--- src/rtl/prog_ctr.sv ---
// Program counter sequencer: IDLE/RUN/DONE control with absolute and relative
// jumps, stall, halt, and a saturating count of PC-advancing cycles.
module prog_ctr #(
  parameter int D = 12
) (
  input  logic         Clk,
  input  logic         Reset,
  input  logic         Start,
  input  logic [D-1:0] StartAddr,
  input  logic         Stall,
  input  logic         AbsJump,
  input  logic [D-1:0] Target,
  input  logic         RelJump,
  input  logic [D-1:0] Offset,
  input  logic         Halt,
  output logic [D-1:0] ProgCtr,
  output logic         Running,
  output logic         Done,
  output logic [15:0]  InstCnt
);

  localparam logic [1:0] IDLE = 2'd0;
  localparam logic [1:0] RUN  = 2'd1;
  localparam logic [1:0] DONE = 2'd2;

  logic [1:0] state;

  always_ff @(posedge Clk) begin
    if (Reset) begin
      state   <= IDLE;
      ProgCtr <= '0;
      InstCnt <= '0;
    end else begin
      case (state)
        IDLE, DONE: begin
          if (Start) begin
            state   <= RUN;
            ProgCtr <= StartAddr;
            InstCnt <= '0;
          end
        end
        RUN: begin
          if (Halt) begin
            state <= DONE;
          end else if (!Stall) begin
            // Offset is two's complement; modular addition handles the sign.
            if (AbsJump)
              ProgCtr <= Target;
            else if (RelJump)
              ProgCtr <= ProgCtr + Offset;
            else
              ProgCtr <= ProgCtr + 1'b1;
            if (InstCnt != '1)
              InstCnt <= InstCnt + 16'd1;
          end
        end
        default: state <= IDLE;
      endcase
    end
  end

  assign Running = (state == RUN);
  assign Done    = (state == DONE);

endmodule

--- config.mk ---
export PLATFORM = ihp-sg13g2
export DESIGN_NAME = prog_ctr
export DESIGN_NICKNAME = d
export VERILOG_FILES = /design/src/rtl/prog_ctr.sv
export SDC_FILE = /design/constraint.sdc
export NUM_CORES = 1
export LEC_CHECK = 0
export BUFFER_PORTS_ARGS = -buffer_cell sg13g2_buf_2
export CORE_MARGIN = 20
export CORE_UTILIZATION = 25
export CTS_CLUSTER_SIZE = 8
export DETAILED_ROUTE_END_ITERATION = 16
export PLACE_DENSITY_LB_ADDON = 0.08
export SLEW_MARGIN = 20
export SYNTH_ARGS = -nofsm -noshare
export SYNTH_HDL_FRONTEND = slang
export SYNTH_SLANG_ARGS = --single-unit
--- constraint.sdc ---
create_clock -name Clk -period 5.1 [get_ports Clk]
set_clock_uncertainty 0.2 [all_clocks]
set_input_delay 1.02 -clock Clk [delete_from_list [all_inputs] [get_ports Clk]]
set_output_delay 1.02 -clock Clk [all_outputs]
set_load 0.1 [all_outputs]
==> summary.md, run 1 <==
| Metric | Value |
|---|---|
| Outcome | finished, final reports clean |
| Std cell rows | 34 |
| Clock Tree Buf Depth | 2 |
| Routability Congestion | 0.539 |
| DRT iter0 DRCs | 94 |
| RSZ-0062 raised after global routing | no |
| Pre-Repair DR Iteration Count | 4 |
| Max cap viols | 0 |
| Share of post-route cells with drive strength above 1 | about a fifth |
| Netlist cell types | 35 |
| Total CTS buffers | 9 |
| Final setup viols | 0 |
| Multiplexer area fraction after synthesis | 1.22% |
| Worst hold stages | 2 |
| Worst VDD drop | 1.21 mV |
| Post-Syn Area | about 4500 um^2 |
| Syn avg cell area | between 10 and 15 um^2 |
| Slew Limit Headroom | between 80 and 90% |
| Core Footprint | between 15000 and 20000 um^2 |
| WHS Endpoint | InstCnt[15] |
| Io pins | between 70 and 80 |
| Seq cells post-synth | 30 |
| DR vias/cell | approximately 5.6 |
| PortBufs | a little over 70 |
| Post-route ant nets | 0 |
| Reg2reg setup slack | between 2000 and 3000 ps |
| GR Overflow Total | 0 |
| Post-synthesis cell count | 333 |
| TNS Setup | 0 ps |
| Routed wl Metal4 | 161 um |
| Pins over their slew limit | 0 |
| WL final | ~11 mm |
| P_leak | approximately 0.74 uW |
| Final Cycle Share | a little over half |
| Via Count | roughly 2.5k |
| Worst EP required | 5000 ps |
| Worst hold slack | about 110 ps |
| Startpoint Class | input pin |
| Worst-Skew Late Latency | ~220 ps |
| Crit path arrival time | roughly 2700 ps |
| Worst-path maximum fanout | 8 |
| Proportion of synthesized chip area in sequential cells | 33.0% |
| Critical path endpoint category | flip-flop |
| Worst hold start | InstCnt[15] |
| Die height | 173 um |
| Fill count | approximately 1.2k |
| Nets | between 400 and 500 |
| Fmax | ~360 MHz |
| Area growth, synth to finish | 20.0% |
| Die ar. | about 30000 um^2 |
| Initial Util | roughly a quarter |
| Main combinational cell family by area after synthesis | simple AND/OR/NAND/NOR gates |
| Beginning of the worst register-to-register path | state[0] |
| Worst Slack Setup Final | between 2000 and 2500 ps |
| Root buf cell | buf_4 |
| Vias in the first global route | 2707 |
| Well Taps | 0 |
| CTS Hold Bufs | 0 |
| CTS H-tree lvls | 3 |
| Clock sinks | 30 |
| GRT Util Overall | about 5.3% |
| TritonCTS clock tree | done |
| Setup Slack @ Placement | roughly 2100 ps |
| RR Endpoint | InstCnt[13] |
| Power per cell area | roughly 110 nW/um^2 |
| Top Layer Used | Metal4 |
| Pins over their fanout limit | 0 |
| HP Class | flip-flop to flip-flop |
| First-pass GRT wire length | 17.9 mm |
| Compound-cell area share of the yosys netlist | around a fifth |
| Simple logic cell fraction of the synthesized area | between 20% and 30% |
| Final Hold Fails | 0 |
| Inserted Diodes | 0 |
| Post-CTS Resized | 0 |
| Worst R2R Path Depth | 8 |
| Wl on Metal2 | between 6 and 7 mm |
| # DRC | 0 |
| HPWL after detailed placement | approximately 9.4 mm |
| Yosys warns | 1 |
| Initial antenna violation count | 0 |
| Metal3 WL | roughly 5.3 mm |
| Largest net degree at the start of global routing | 9 |
| Cells after DPL | ~440 |
| Final std cells w/o fill | 447 |
| Kind of critical path | input pin to flip-flop |
| Final Critical Period | 2790 ps |
| Routed WL per cell | about 26 um |
| Die width | ~170 um |
| Post-CTS setup buffer count | 0 |
| XOR/XNOR Fraction of Synth Area | under 10% |
| Slew @ Worst Pin | 340 ps |
| Synth Flop Type | dfrbpq_1 |
| CTS clock-pin slew for the worst setup and hold paths | 40 ps |
critical path: stages:
cell      delay (ps)
buf_2             70
buf_1            150
buf_1            180
inv_1            110
a22oi_1           90
o21ai_1           80
a221oi_1         250
or2_1            220
mux2_1           130
nand4_1          100
a21oi_1          110
mux2_1           170
area by class of cell:
class	instances	area, um^2	area share [%]
timing repair buffer	90	784	14.7
sequential	30	1470	27.5
multi-input combinational	268	2630	49.3
tie	30	218	4.08
clock buffer	9	131	2.45
inverter	18	98.0	1.83
clock inverter	2	10.9	0.204
registers in the layout, indices dropped and copies added (netlist names):
name	count
ProgCtr	12
state	2
InstCnt	16
Yosys cell counts (6+ instances only):
| library cell | count | area, um^2 |
|---|---|---|
| nand2b_1 | 6 | 54.4 |
| nor3_1 | 8 | 72.6 |
| buf_8 | 6 | 142 |
| a22oi_1 | 19 | 206 |
| xor2_1 | 10 | 145 |
| xnor2_1 | 15 | 218 |
| nor2_1 | 37 | 269 |
| a221oi_1 | 6 | 87.1 |
| and2_1 | 8 | 72.6 |
| nand2_1 | 36 | 261 |
| a21oi_1 | 31 | 281 |
| inv_1 | 18 | 98.0 |
| nor2b_1 | 11 | 99.8 |
| o21ai_1 | 30 | 272 |
| nand3_1 | 15 | 136 |
| dfrbpq_1 | 30 | 1470 |
per-layer routing:
layer,vias to the layer above,GRT usage [%]
Metal5,-,0
Metal4,0,0
Metal3,35,8.92
Metal2,1109,12.7
Metal1,1374,-
worst max-delay path by stage:
stage | startpoint | to | slack (ps) | depth (start not counted)
after detailed placement | RelJump | ProgCtr[7] | 2110 | 12
after global placement | RelJump | ProgCtr[7] | 2140 | 12
after global routing | RelJump | ProgCtr[11] | 2130 | 12
after CTS | RelJump | ProgCtr[11] | 2340 | 12
final | RelJump | ProgCtr[7] | 2310 | 12
after floorplan | Offset[0] | ProgCtr[7] | 2530 | 10
per-stage QoR:
| stage | power [uW] | utilization, % | area, um^2 |
|---|---|---|---|
| after floorplan | 423 | - | 4660 |
| after global placement | 455 | 30.4 | 5200 |
| after detailed placement | 454 | 30.4 | 5200 |
| after CTS | 588 | 31.3 | 5340 |
| after global routing | 610 | 31.3 | 5340 |
| final | 580 | 31.3 | 5340 |
kinds of logic (layout without fill, tap and decap cells):
group | Yosys count | in the layout
buf+inv | 34 | 119
flops | 30 | 30
simple gates | 150 | 150
mux | 3 | 3
xor+xnor | 25 | 25
compound gates | 90 | 90
other cells | 1 | 30
placed cells by master (no fill, tap or decap), types with 3 or more instances in the layout:
cell / instances
nor2_1: 37
mux2_1: 3
tiehi: 30
nor3_1: 8
and3_1: 3
nor2b_1: 11
dfrbpq_1: 30
nor4_1: 3
buf_1: 18
a22oi_1: 19
nand4_1: 4
nand3_1: 15
nand2b_1: 6
buf_2: 72
nand2_1: 36
a21o_1: 4
o21ai_1: 30
nand3b_1: 5
xor2_1: 10
buf_4: 9
and2_1: 8
inv_1: 20
a21oi_1: 31
a221oi_1: 6
or2_1: 3
xnor2_1: 15
power by group:
group	internal (uW)	switching [uW]
Clock	65.7	64.1
Combinational	38.7	76.7
Sequential	327	7.22
Note: power is estimated with default switching activity, not from simulation.
==> inputs of run 2 (changes only) <==
- clock period: 5.1 -> 2.8 ns (I/O delays scaled with it)
==> summary.md, run 2 (same netlist as run 1, synthesis figures left out) <==
| Metric | Value |
|---|---|
| Reg power frac | 57.8% (+0.2 points) |
| Clock power share | 22.0% (-0.5 points) |
| Worst R2R Path Depth | 9 (+1) |
| PortBufs | 72 (unchanged) |
| Io pins | 73 (unchanged) |
| Outcome | finished, final reports clean |
| Clock sinks | 30 (unchanged) |
| Worst-path maximum fanout | 6 (-2) |
| Nets | 491 (+0.20%) |
| Clock Tree Buf Depth | 2 (unchanged) |
| Reg with most FFs | InstCnt |
| Max reg flops | 16 (unchanged) |
| Grt Metal4 use | 0% (unchanged) |
| Initial antenna violation count | 0 (unchanged) |
| Worst EP required | 2710 ps (-2290 ps) |
| Worst hold slack | 107 ps (-1.84 ps) |
| Final Cycle Share | 77.3% |
| Die width | 173 um (unchanged) |
| Routed WL per cell | 25.2 um (-1.8%) |
| Die ar. | 30100 um^2 (unchanged) |
| CTS clock-pin slew for the worst setup and hold paths | 40 ps (about the same) |
| # DRC | 0 (unchanged) |
| Worst VDD drop | 2.02 mV (+68%) |
| CTS H-tree lvls | 3 (unchanged) |
| Max cap viols | 0 (unchanged) |
| Reg2reg setup slack | 790 ps (-2180 ps) |
| TritonCTS clock tree | done |
| P_leak | 0.742 uW (+0.34%) |
| Via Count | 2532 (+0.56%) |
| Worst-Skew Late Latency | 230 ps (about the same) |
| Well Taps | 0 (unchanged) |
| Power per cell area | 197 nW/um^2 (+81%) |
| Design Area, Final | 5350 um^2 (+0.14%) |
| GRT Util Overall | 5.24% (-0.068 points) |
| Share of post-route cells with drive strength above 1 | 19.6% (-0.044 points) |
| Post-CTS setup buffer count | 0 (unchanged) |
| Psw | 265 uW (+79%) |
| Final Critical Period | 2160 ps |
| Post-CTS Resized | 0 (unchanged) |
| Worst hold stages | 2 (unchanged) |
| CTS Hold Bufs | 0 (unchanged) |
| Setup Slack @ Placement | 417 ps (-1690 ps) |
| HPWL after detailed placement | 9.39 mm (-0.31%) |
| Worst Slack Setup Final | 637 ps (-1680 ps) |
| Post-route total power | 1050 uW (+81%) |
| Vias in the first global route | 2755 (+1.8%) |
| RSZ-0062 raised after global routing | no |
| Routability Congestion | 0.535 (-0.78%) |
| Kind of critical path | input pin to flip-flop |
| Area growth, synth to finish | 20.2% |
| DRT iter0 DRCs | 149 (+59%) |
| Most common cell after layout, fill and taps aside | buf_2 |
| Std cell rows | 34 (unchanged) |
| Switching Fraction | 25.2% (-0.31 points) |
| Post-route ant nets | 0 (unchanged) |
| Final setup viols | 0 (unchanged) |
| Biggest regs | InstCnt x16, ProgCtr x12, state x2 |
| GR Overflow Total | 0 (unchanged) |
| Critical path endpoint category | flip-flop |
| Slew Limit Headroom | 86.0% (-0.42 points) |
| Core Footprint | 17100 um^2 (unchanged) |
| GR Util Metal3 | 8.47% (-0.44 points) |
| First-pass GRT wire length | 17.7 mm (-1.0%) |
| Initial Util | 26.0% (unchanged) |
| Inserted Diodes | 0 (unchanged) |
| Startpoint Class | input pin |
| Pins over their slew limit | 0 (unchanged) |
| Cell internal pwr | 787 uW (+82%) |
| HP Class | flip-flop to flip-flop |
| Crit path arrival time | 2070 ps (-620 ps) |
| Final Hold Fails | 0 (unchanged) |
| Pins over their fanout limit | 0 (unchanged) |
| TNS Setup | 0 ps (unchanged) |
| WL final | 11.3 mm (-1.6%) |
| Commonest cells after routing, fill and taps aside | buf_2 (72), nor2_1 (37), nand2_1 (36), a21oi_1 (31) |
| Slew @ Worst Pin | 350 ps (+10.6 ps) |
| Largest net degree at the start of global routing | 9 (unchanged) |
| Root buf cell | buf_4 |
| Grt Metal2 use | 13.0% (+0.27 points) |
| Combinational power share | 20.1% (+0.2 points) |
| Fmax | roughly 460 MHz |
| Placement Cell Area | 5210 um^2 (+0.14%) |
| Die height | 173 um (unchanged) |
| Pre-Repair DR Iteration Count | 4 (unchanged) |
| Grt peak-use layer | Metal2 |
| Total CTS buffers | 9 (unchanged) |
| DR vias/cell | 5.65 (+0.33%) |
run 2: changes by cell type in the layout (fill, tap and decap cells not counted):
cell,delta
buf_1,+1
run 2: path summary, 6_finish.rpt:
path	start	end
max	RelJump	ProgCtr[7]
min	InstCnt[15]	InstCnt[15]
max reg2reg	ProgCtr[0]	ProgCtr[7]
min reg2reg	InstCnt[15]	InstCnt[15]
run 2: per-stage QoR:
stage / util [%] / cells
6_report: 31.3 / 448
5_1_grt: 31.3 / 448
4_1_cts: 31.3 / 448
3_5_place_dp: 30.5 / 437
3_3_place_gp: 30.5 / 437
2_1_floorplan: - / 362
run 2: area by class of cell:
class                           count  area (um^2)
Clock buffer                        9          131
Clock inverter                      2         10.9
Fill cell                        1215        11700
Inverter                           18         98.0
Multi-Input combinational cell    268         2630
Sequential cell                    30         1470
Tie cell                           30          218
Timing Repair Buffer               91          791
run 2: power groups by stage:
| stage | sequential (uW) | clock [uW] | combinational (uW) |
|---|---|---|---|
| CTS | 609 | 240 | 213 |
| finish | 609 | 232 | 212 |
| detailed placement | 616 | 0 | 212 |
| floorplan | 654 | 0 | 116 |
| global placement | 616 | 0 | 214 |
| global route | 610 | 257 | 234 |
run 2: layer usage:
layer | vias to the layer above | wire (um)
Metal4 | 0 | 125
Metal3 | 16 | 5240
Metal5 | - | 0
Metal1 | 1372 | -
Metal2 | 1144 | 5940
run 2: worst max-delay path, stage by stage:
cell and delay (ps):
buf_2 80, buf_1 140, inv_1 110, a22oi_1 100, o21ai_1 80, a221oi_1 250
or2_1 210, mux2_1 130, nand4_1 110, a21oi_1 120, mux2_1 170
